<file path="config.mk">
export PLATFORM = asap7
export DESIGN_NAME = program_loader
export DESIGN_NICKNAME = d
export VERILOG_FILES = /design/src/rtl/loader_pkg.sv /design/src/rtl/byte_assembler.sv /design/src/rtl/program_loader.sv
export SDC_FILE = /design/constraint.sdc
export NUM_CORES = 1
export LEC_CHECK = 0
export BUFFER_PORTS_ARGS = -buffer_cell BUFx3_ASAP7_75t_R
export CORE_ASPECT_RATIO = 1.5
export CORE_UTILIZATION = 59
export CORNER = BC
export DETAILED_ROUTE_END_ITERATION = 8
export GPL_TIMING_DRIVEN = 0
export MAX_ROUTING_LAYER = M5
export PLACE_DENSITY = 0.9
export REMOVE_ABC_BUFFERS = 1
export SYNTH_ARGS = -nofsm -noshare
export SYNTH_HDL_FRONTEND = slang
export SYNTH_SLANG_ARGS = --single-unit
</file>
<file path="constraint.sdc">
# times in ps, capacitances in fF
create_clock -name clk -period 400 [get_ports clk]
set_clock_uncertainty 5 [all_clocks]
set_input_delay 40 -clock clk [delete_from_list [all_inputs] [get_ports clk]]
set_output_delay 40 -clock clk [all_outputs]
set_load 2 [all_outputs]
</file>
<file path="src/rtl/loader_pkg.sv">
// Shared definitions for the boot-time program loader.
//
// Contents:
//   loader_state_t  - loader FSM states (HDR, DATA, CSUM, DONE, ERR)
//   BYTES_PER_WORD  - bytes assembled into one instruction word
//   ADDR_STEP       - byte-address increment between consecutive words
package loader_pkg;

    typedef enum logic [2:0] {
        HDR  = 3'd0,
        DATA = 3'd1,
        CSUM = 3'd2,
        DONE = 3'd3,
        ERR  = 3'd4
    } loader_state_t;

    localparam int          BYTES_PER_WORD = 4;
    localparam logic [31:0] ADDR_STEP      = 32'd4;

endpackage

</file>
<file path="src/rtl/byte_assembler.sv">
// Little-endian byte-to-word assembler shared by the header, data and
// checksum phases of the program loader.
//
// Ports:
//   clk         in   clock
//   rstn        in   asynchronous active-low reset
//   rx_byte     in   [7:0] incoming byte
//   accept      in   byte is consumed this cycle
//   clear       in   drop any partially assembled word
//   word        out  [31:0] word including the byte presented this cycle
//   word_valid  out  this cycle's accepted byte completes a word
//
// word/word_valid are combinational from the current byte so the parent can
// register the completed word on the same edge that accepts its last byte.
module byte_assembler
    import loader_pkg::*;
(
    input  logic        clk,
    input  logic        rstn,
    input  logic [7:0]  rx_byte,
    input  logic        accept,
    input  logic        clear,
    output logic [31:0] word,
    output logic        word_valid
);

    logic [1:0]  byte_cnt_reg;
    logic [31:0] shift_reg;
    logic        last_byte;

    // First byte received ends up in bits [7:0] after four shifts.
    assign word       = {rx_byte, shift_reg[31:8]};
    assign last_byte  = (byte_cnt_reg == 2'(BYTES_PER_WORD - 1));
    assign word_valid = accept && last_byte;

    always_ff @(posedge clk or negedge rstn) begin
        if (!rstn) begin
            byte_cnt_reg <= 2'd0;
            shift_reg    <= 32'd0;
        end else if (clear) begin
            byte_cnt_reg <= 2'd0;
        end else if (accept) begin
            shift_reg    <= word;
            byte_cnt_reg <= byte_cnt_reg + 2'd1;
        end
    end

endmodule

</file>
<file path="src/rtl/program_loader.sv">
// Boot-time instruction-memory writer. Receives the program image as a UART
// byte stream: a 4-byte little-endian word count N, then N little-endian
// data words, optionally followed by a 4-byte checksum trailer. Each data
// word is written to instruction memory at byte address 4*index.
//
// Optional feature macro: PROGRAM_LOADER_CHECKSUM_EN
//   defined   - a 4-byte trailer holding the 32-bit wrap-around sum of the
//               data words is expected and checked
//   undefined - no trailer; the last data word (or an N==0 header) ends the load
//
// Ports:
//   clk          in   clock
//   rstn         in   asynchronous active-low reset
//   rx_data      in   [7:0]  byte from UART receiver
//   rx_valid     in   rx_data valid
//   rx_ready     out  loader accepts a byte (HDR/DATA/CSUM)
//   pro_addr     out  [31:0] byte address of the word being written
//   pro_data     out  [31:0] instruction word being written
//   memwrite     out  one-cycle write strobe
//   load_done    out  image loaded without error (sticky)
//   load_error   out  header count or checksum failed (sticky)
//   words_loaded out  [31:0] words written so far
module program_loader
    import loader_pkg::*;
#(
    parameter int MAX_WORDS = 23001
)
(
    input  logic        clk,
    input  logic        rstn,
    input  logic [7:0]  rx_data,
    input  logic        rx_valid,
    output logic        rx_ready,
    output logic [31:0] pro_addr,
    output logic [31:0] pro_data,
    output logic        memwrite,
    output logic        load_done,
    output logic        load_error,
    output logic [31:0] words_loaded
);

`ifdef PROGRAM_LOADER_CHECKSUM_EN
    localparam loader_state_t AFTER_DATA = CSUM;
`else
    localparam loader_state_t AFTER_DATA = DONE;
`endif

    loader_state_t state_reg, state_next;

    logic [31:0] count_reg;
    logic [31:0] words_loaded_reg;
    logic [31:0] pro_addr_reg;
    logic [31:0] pro_data_reg;
    logic        memwrite_reg;

    logic        accept;
    logic        asm_clear;
    logic [31:0] asm_word;
    logic        word_valid;
    logic        last_word;

`ifdef PROGRAM_LOADER_CHECKSUM_EN
    logic [31:0] sum_reg;
`endif

    assign rx_ready  = (state_reg == HDR) || (state_reg == DATA) || (state_reg == CSUM);
    assign accept    = rx_valid && rx_ready;
    assign asm_clear = (state_reg == DONE) || (state_reg == ERR);
    // words_loaded_reg doubles as the index of the word being completed.
    assign last_word = ((words_loaded_reg + 32'd1) == count_reg);

    byte_assembler u_asm (
        .clk        (clk),
        .rstn       (rstn),
        .rx_byte    (rx_data),
        .accept     (accept),
        .clear      (asm_clear),
        .word       (asm_word),
        .word_valid (word_valid)
    );

    always_ff @(posedge clk or negedge rstn) begin
        if (!rstn) begin
            state_reg <= HDR;
        end else begin
            state_reg <= state_next;
        end
    end

    always_comb begin
        state_next = state_reg;
        case (state_reg)
            HDR: begin
                if (word_valid) begin
                    if (asm_word > 32'(MAX_WORDS)) begin
                        state_next = ERR;
                    end else if (asm_word == 32'd0) begin
                        state_next = AFTER_DATA;
                    end else begin
                        state_next = DATA;
                    end
                end
            end
            DATA: begin
                if (word_valid && last_word) begin
                    state_next = AFTER_DATA;
                end
            end
            CSUM: begin
`ifdef PROGRAM_LOADER_CHECKSUM_EN
                if (word_valid) begin
                    state_next = (asm_word == sum_reg) ? DONE : ERR;
                end
`else
                state_next = ERR;
`endif
            end
            default: state_next = state_reg;
        endcase
    end

    always_ff @(posedge clk or negedge rstn) begin
        if (!rstn) begin
            count_reg        <= 32'd0;
            words_loaded_reg <= 32'd0;
            pro_addr_reg     <= 32'd0;
            pro_data_reg     <= 32'd0;
            memwrite_reg     <= 1'b0;
        end else begin
            memwrite_reg <= 1'b0;
            if ((state_reg == HDR) && word_valid) begin
                count_reg <= asm_word;
            end
            if ((state_reg == DATA) && word_valid) begin
                pro_addr_reg     <= words_loaded_reg * ADDR_STEP;
                pro_data_reg     <= asm_word;
                memwrite_reg     <= 1'b1;
                words_loaded_reg <= words_loaded_reg + 32'd1;
            end
        end
    end

`ifdef PROGRAM_LOADER_CHECKSUM_EN
    always_ff @(posedge clk or negedge rstn) begin
        if (!rstn) begin
            sum_reg <= 32'd0;
        end else if ((state_reg == DATA) && word_valid) begin
            sum_reg <= sum_reg + asm_word;
        end
    end
`endif

    assign pro_addr     = pro_addr_reg;
    assign pro_data     = pro_data_reg;
    assign memwrite     = memwrite_reg;
    assign words_loaded = words_loaded_reg;
    assign load_done    = (state_reg == DONE);
    assign load_error   = (state_reg == ERR);

endmodule

</file>
==> results of run 1 <==
[kinds of logic (layout without fill, tap and decap cells)]
logic type | count (synthesis) | after routing
other cells | 2 | 158
flops | 156 | 156
compound gates | 170 | 171
xor+xnor | 60 | 60
buf+inv | 157 | 279
simple gates | 260 | 261
[power by group through the flow]
stage	clock network, uW	logic, uW	registers, uW
final	542	38.4	386
after global routing	564	41.1	386
after CTS	547	37.3	387
after detailed placement	0	33.1	396
after global placement	0	30.2	398
after floorplan	0	14.3	396
[Yosys cell counts (9+ instances only)]
master,n
AND2x2,59
AND3x1,17
AND5x1,9
AO21x1,43
AOI21x1,38
BUFx2,38
DFFASRHQNx1,156
INVx1,114
NAND2x1,43
NOR2x1,27
OA21x2,66
OR2x2,10
OR3x1,52
OR4x1,16
XNOR2x2,51
XOR2x2,9
[area by class of cell]
cell class	instances	area (um2)	area share
Tap cell	128	3.73	0.0258
Clock buffer	19	3.78	0.0261
Sequential cell	156	59.1	0.409
Timing Repair Buffer	133	12.3	0.0849
Tie cell	158	6.91	0.0478
Clock inverter	13	1.91	0.0132
Inverter	114	5.00	0.0346
Multi-Input combinational cell	492	51.9	0.359
[worst max-delay path, delay by kind of cell, from the launching register on]
kind	cells	cell delay (ps)
AOI/OAI and AO/OA	1	58
xor gates and xnor gates	1	21
buffers and inverters	2	70
DFF	1	69
and+or+nand+nor	3	114
[repair_timing]
action / 4_1_cts / 5_1_grt
gates resized for setup: 3 / 0
pin swaps: 2 / 1
hold buffers: 18 / 1
gates cloned: 2 / 0
setup endpoints to repair: 88 / 2
endpoints found under the hold margin: 78 / 5
setup buffers: 0 / 2
[layout by cell type (no fill, tap or decap), drive strengths merged, types with 2 or more instances in the layout]
cell,netlist,layout
DFFASRHQN,156,156
TIEHI,1,156
BUF,43,152
INV,114,124
OA21,66,66
AND2,59,59
OR3,58,58
XNOR2,51,51
NAND2,43,44
AO21,43,43
AOI21,38,38
NOR2,28,28
OR4,18,18
AND3,17,17
OR2,10,10
OA211,8,9
XOR2,9,9
AND5,9,9
OAI21,8,8
AND4,8,8
OR5,5,5
NOR3,4,4
CKINVDC,0,3
AOI22,2,2
AO221,2,2
TIELO,1,2
[through the flow]
stage          area (um2)  cells  TNS (ps)  hold WS (ps)  setup WS, ps
3_3_place_gp          136   1154    -20858          35.5          -295
4_1_cts               144   1210         0          2.19          20.0
6_report              145   1213         0          6.13          10.6
2_1_floorplan         123    918    -12705          18.1          -190
5_1_grt               145   1213         0          7.13          10.0
3_5_place_dp          137   1158     -5181          36.0         -95.4
[layer usage]
metal	wire [um]	GRT usage	up-vias
M1	-	-	3009
M2	762	0.239	4711
M3	1250	0.235	532
M4	212	0.0274	102
M5	90	0.0352	0
M6	0	-	0
M7	0	-	-
[final timing paths]
path	startpoint	end	slack [ps]
min in group clk	rx_data[2]	pro_data[26]	10
min reg2reg	count_reg[20]	count_reg[20]	36
max reg2reg	state_reg[2]	words_loaded[16]	11
max	state_reg[2]	words_loaded[16]	11
min	rstn	pro_addr[27]	6
max in group asynchronous	rstn	u_asm.shift_reg[14]	252
==> results.txt, run 1 <==
Status -> complete, no violations
Crit Path Category -> flip-flop to flip-flop
GRT overflow -> 0
Clock period minus worst slack -> 389 ps
Post-synthesis xor/xnor area fraction -> 0.0807
Synth top area share -> 0.496
Power Density -> 6680 mW/mm2
Crit Path Max Fanout -> 46
Switching Fraction -> 0.294
Final Core Density -> 0.725
Highest clock rate -> 2570 MHz
Post-DP HPWL -> 1.62 mm
Vias in the first global route -> 7562
DR iter-0 viols -> 181
Post-synthesis compound-gate area fraction -> 0.150
CTS tree -> built
Fin. Hold Viols -> 0
Slowest CP cell -> DFFASRHQNx1
Vias post-DR -> 8354
Area grow syn2layout -> 21.3%
Die height -> 19.4 um
DR vias/cell -> 6.89
Adder-Cell Fraction of Synth Area -> 0
Pre-antenna DRT Iters -> 4
Crit path DAT -> 433 ps
Overall power -> 967 uW
Worst rel slew slack -> 0.259
Root buf cell -> BUFx4
Distinct cell type count after synthesis -> 35
Core area -> 200 um2
Die area -> 264 um2
GP Congestion -> 0.570
Reg clk slew, reported paths -> 13 ps
Fin crit share -> 0.973
CP endpoint kind -> flip-flop
WL per Instance -> 1.91 um
Largest family of logic cells by synthesized area -> simple AND/OR/NAND/NOR gates
Ports -> 111
Register bit total from synthesis -> 156
Syn Inst Count -> 805
Share of layout cells above drive strength 1 -> 0.353
Max H-tree Level -> 4
Detail Route Antenna Nets -> 0
Psw -> 284 uW
Sequential share of power -> 0.400
First-pass GRT wire length -> 3.73 mm
Post-route DRC -> 0
Sequential area share after synthesis -> 0.496
Worst skew pair latency -> 65 ps
# nets final -> 1083
Gr usage total -> 0.143
CP peak stage delay -> 69 ps
Final setup fails -> 0
ANT cells -> 0
RSZ-0062 raised after global routing -> false
Startpoint Class -> flip-flop
# clock sinks -> 156
Max clock buf depth -> 2
Layout fillers -> 934
Post-Syn Area -> 119 um2
Clock network power share -> 0.561
Avg Synthesized Cell Area -> 0.148 um2
FFs w/ async S/R, synth -> 1.00
Die width -> 13.6 um
Max VDD drop -> 0.00328 V
Ys flop type -> DFFASRHQNx1
Ranking of synthesized cells by area -> DFFASRHQNx1 50%, XNOR2x2 6.9%, OA21x2 5.6%, AND2x2 4.3%, INVx1 4.2%
CP cell instances -> OA211x2 -> NAND2x2 -> OR2x4 -> INVx2 -> BUFx16f -> AND2x2 -> XNOR2x2
Required time of the critical path -> 443 ps
Largest net degree at the start of global routing -> 58
P_int -> 683 uW
Worst Hold Class -> primary input to asynchronous set/reset pin
Combinational fraction of design power -> 0.040
Post-synthesis simple-gate area fraction -> 0.202
Leakage power -> 0.0866 uW
Yosys warns -> 1
Core Rows -> 64
Initial cell density of the core -> 0.597
Largest area contributor in the netlist -> DFFASRHQNx1
Final Slew Violations -> 0
Port bufs -> 108
Num CTS Buffers -> 17
Slew @ Worst Pin -> 237 ps
Max Cap Viol -> 0
DRT Wirelength -> 2.32 mm
Worst Reg-to-Reg Cells -> 7
Note: power is estimated with default switching activity, not from simulation.
==> run 2, diff against run 1 <==
PLACE_DENSITY = default   (was 0.9)
PLACE_DENSITY_LB_ADDON = 0.3   (was default)
==> results.txt, run 2 (same netlist as run 1, synthesis figures left out) <==
Leakage power -> 0.0863 uW
Routed length on M2 -> 822 um
R2r setup slk -> 33 ps
# nets final -> 1085
Fin crit share -> 0.918
Overall power -> 929 uW
ANT cells -> 0
Vias post-DR -> 8110
M3 wire len -> 1.23 mm
Post-route DRC -> 0
Max clock buf depth -> 2
Setup TNS -> 0 ps
Die width -> 13.6 um
Highest clock rate -> 2720 MHz
Crit Reg-Reg Endpoint -> words_loaded[16]
DP Cell Count -> 1158
Gr usage total -> 0.144
CP endpoint kind -> flip-flop
Pre-antenna DRT Iters -> 4
Ports -> 111
Clock period minus worst slack -> 367 ps
Final Slew Violations -> 0
Setup crit end -> words_loaded[16]
Worst rel slew slack -> 0.266
Share of layout cells above drive strength 1 -> 0.353
GRT overflow -> 0
Final cell count without fillers -> 1213
Max VDD drop -> 0.00350 V
CTS tree -> built
Reg2reg start -> state_reg[2]
WL M4 -> 175 um
DR iter-0 viols -> 182
Crit Path Category -> flip-flop to flip-flop
Reg clk slew, reported paths -> 12 ps
Core Rows -> 64
Detail Route Antenna Nets -> 0
Required time of the critical path -> 443 ps
Highest-count cells in the layout ignoring fill and taps -> 156 x DFFASRHQNx1, 156 x TIEHIx1, 113 x INVx1
Power Density -> 6460 mW/mm2
Num CTS Buffers -> 17
# clock sinks -> 156
Final Cell Area -> 144 um2
First-pass GRT wire length -> 3.75 mm
Final setup fails -> 0
Post-DP HPWL -> 1.61 mm
Worst Hold Class -> primary input to asynchronous set/reset pin
WL per Instance -> 1.90 um
Largest net degree at the start of global routing -> 62
Fin. Hold Viols -> 0
Max Cap Viol -> 0
Die height -> 19.4 um
Slew @ Worst Pin -> 235 ps
Status -> complete, no violations
DP Area -> 137 um2
Root buf cell -> BUFx4
Worst skew pair latency -> 63 ps
RSZ-0062 raised after global routing -> false
Port bufs -> 108
Final Core Density -> 0.720
Max H-tree Level -> 4
Worst Reg-to-Reg Cells -> 7
Vias in the first global route -> 7383
Initial cell density of the core -> 0.597
Crit path DAT -> 410 ps
Crit path from -> state_reg[2]
Core area -> 200 um2
Layout fillers -> 1083
GP Congestion -> 0.584
Die area -> 264 um2
Crit Path Max Fanout -> 45
Area grow syn2layout -> 20.6%
DRT Wirelength -> 2.30 mm
Startpoint Class -> flip-flop
DR vias/cell -> 6.69
run 2: cell count changes in the layout (fill, tap and decap cells not counted):
cell	before	now
INVx4	3	1
CKINVDCx5p33	2	0
INVx2	1	0
CKINVDCx6p67	1	0
BUFx8	1	0
BUFx3	110	111
INVx5	5	3
INVx3	2	7
BUFx2	19	22
run 2: metrics by stage:
stage,hold WS (ps),setup slack (ps)
3_5_place_dp,36.1,-96.3
6_report,7.60,32.9
4_1_cts,7.70,7.46
5_1_grt,7.04,23.8
3_3_place_gp,35.4,-306
2_1_floorplan,18.1,-190
run 2: where the power goes:
group          total (uW)  leakage (uW)  internal, uW  switching, uW
logic                38.3        0.0649          8.52           29.7
registers             387        0.0173           387              0
clock network         504       0.00413           274            230
run 2: layout make-up:
cell class / instances / area (um2) / share of cell area
tap: 128 / 3.73 / 0.0260
tie: 158 / 6.91 / 0.0481
clock inverter: 10 / 0.831 / 0.00578
sequential: 156 / 59.1 / 0.411
inverter: 114 / 5.02 / 0.0349
clock buffer: 20 / 3.75 / 0.0261
timing repair buffer: 135 / 12.5 / 0.0866
multi-input combinational: 492 / 51.9 / 0.361
run 2: worst min-delay path by stage:
stage,from,endpoint,depth (start not counted)
after floorplan,rstn,count_reg[0],0
after global placement,count_reg[13],count_reg[13],1
after detailed placement,count_reg[7],count_reg[7],1
after CTS,rstn,pro_data[24],3
after global routing,rx_data[2],pro_data[26],4
final,rstn,pro_data[24],3
run 2: per-layer routing:
metal / part of all wire / global-route usage / up-vias
M1: - / - / 3011
M2: 0.36 / 0.252 / 4535
M3: 0.53 / 0.230 / 475
M4: 0.076 / 0.0258 / 89
M5: 0.035 / 0.0342 / 0
M6: 0 / - / 0
M7: 0 / - / -
run 2: repair_timing:
item / in CTS / in global routing
setup buffers: 0 / 3
hold buffers: 20 / 0
gates cloned: 2 / 0
resized for setup: 3 / 1
pin swaps: 2 / 1
hold endpoints to repair: 65 / 0
setup endpoints to repair: 86 / 17
run 2: worst max-delay path, cell delays in order (launching register included):
cell	delay [ps]
DFFASRHQNx1	68
OA211x2	52
NAND2x2	30
OR2x4	47
INVx3	33
BUFx16f	28
AND2x2	32
XNOR2x2	21
==> run 3, diff against run 2 <==
CORE_UTILIZATION = 60   (was 59)
clock period = 460 ps   (was 400 ps; I/O delays follow)
==> results.txt, run 3 (same netlist as run 1, synthesis figures left out) <==
Post-DP HPWL -> 1.65 mm
Final setup fails -> 0
Final Core Density -> 0.734
Slowest CP cell -> OA211x2
# nets final -> 1071
DRT Wirelength -> 2.32 mm
Post-route DRC -> 0
Place WS -> -44.6 ps
Fin crit share -> 0.977
Max Cap Viol -> 0
DP Area -> 137 um2
CP endpoint kind -> flip-flop
RSZ-0062 raised after global routing -> false
Die height -> 19.3 um
Die area -> 260 um2
Clock period minus worst slack -> 449 ps
M3 wire len -> 1.24 mm
Core Rows -> 63
Largest net degree at the start of global routing -> 55
Pre-antenna DRT Iters -> 3
Leakage power -> 0.0858 uW
Reg clk slew, reported paths -> 12 ps
Initial cell density of the core -> 0.612
Setup TNS -> 0 ps
CP delay by family, top -> simple AND/OR/NAND/NOR gates
GRT overflow -> 0
Area grow syn2layout -> 19.9%
Gr usage total -> 0.147
# clock sinks -> 156
Worst Hold Class -> primary input to flip-flop
Share of layout cells above drive strength 1 -> 0.344
CP cell instances -> OA211x2 -> NAND2x2 -> OR2x2 -> INVx3 -> BUFx16f -> AND3x1 -> XNOR2x2
WL per Instance -> 1.93 um
Required time of the critical path -> 502 ps
ANT cells -> 0
CTS tree -> built
Max VDD drop -> 0.00312 V
Post-route setup slack -> 10.6 ps
Die width -> 13.5 um
Crit path DAT -> 492 ps
Highest-count cells in the layout ignoring fill and taps -> 156 x DFFASRHQNx1, 156 x TIEHIx1, 113 x INVx1
Fin. Hold Viols -> 0
Root buf cell -> BUFx4
Worst skew pair latency -> 63 ps
Highest clock rate -> 2230 MHz
Crit Path Max Fanout -> 43
Layout fillers -> 989
Max clock buf depth -> 2
Startpoint Class -> flip-flop
WL M4 -> 183 um
Power Density -> 5870 mW/mm2
Port bufs -> 108
Vias in the first global route -> 7553
Num CTS Buffers -> 17
Crit Path Category -> flip-flop to flip-flop
Status -> complete, no violations
Slew @ Worst Pin -> 235 ps
Vias post-DR -> 8116
First-pass GRT wire length -> 3.73 mm
Final Cell Area -> 143 um2
GP Congestion -> 0.568
Final Slew Violations -> 0
Routed length on M2 -> 799 um
CP peak stage delay -> 84 ps
DR vias/cell -> 6.78
Ports -> 111
Overall power -> 839 uW
WP buf/inv -> 2
DR iter-0 viols -> 120
Detail Route Antenna Nets -> 0
Core area -> 195 um2
Max H-tree Level -> 4
Worst rel slew slack -> 0.265
[run 3: through the flow]
stage	cells	hold WS, ps
2_1_floorplan	918	24.1
3_3_place_gp	1152	35.5
3_5_place_dp	1156	35.8
4_1_cts	1196	3.07
5_1_grt	1197	2.49
6_report	1197	4.81
[run 3: layer usage]
layer	vias up	part of all wire	GRT usage
M1	2980	-	-
M3	511	0.54	0.239
M4	101	0.079	0.0251
M5	0	0.039	0.0377
M6	0	0	-
M7	-	0	-
M2	4524	0.35	0.249
[run 3: layout make-up]
class	instances	area, um2	share of cell area
clock inverter	5	0.365	0.00255
sequential	156	59.1	0.414
tap	126	3.67	0.0257
timing repair buffer	122	11.5	0.0802
inverter	114	5.02	0.0351
tie	158	6.91	0.0483
clock buffer	25	4.64	0.0324
multi-input combinational	491	51.7	0.362
[run 3: where the power goes]
group	leakage, uW	switching (uW)	internal, uW
clock network	0.00457	189	282
registers	0.0173	0	337
logic	0.0639	25.2	6.05
total	0.0858	215	624
[run 3: worst paths after layout]
kind,to,slack [ps],start,depth (start not counted)
worst min-delay path,count_reg[28],5,rx_data[4],3
worst max-delay path,words_loaded[28],11,state_reg[2],7
worst max register to register,words_loaded[28],11,state_reg[2],7
max in group asynchronous,words_loaded[27],347,rstn,4
min in group asynchronous,pro_data[9],10,rstn,3
worst min register to register,count_reg[20],36,count_reg[20],1
[run 3: worst min-delay path: cells and delay by family]
kind	cells	cell delay, ps
AO/OA/AOI/OAI	1	15
buffers and inverters	2	24
[run 3: what timing repair did]
action	in CTS	in global routing
endpoints found under the hold margin	23	1
gates resized for setup	1	1
hold buffers	9	1
pin swaps	1	0
gates cloned	1	0
setup buffers	0	0
setup endpoints to repair	62	3
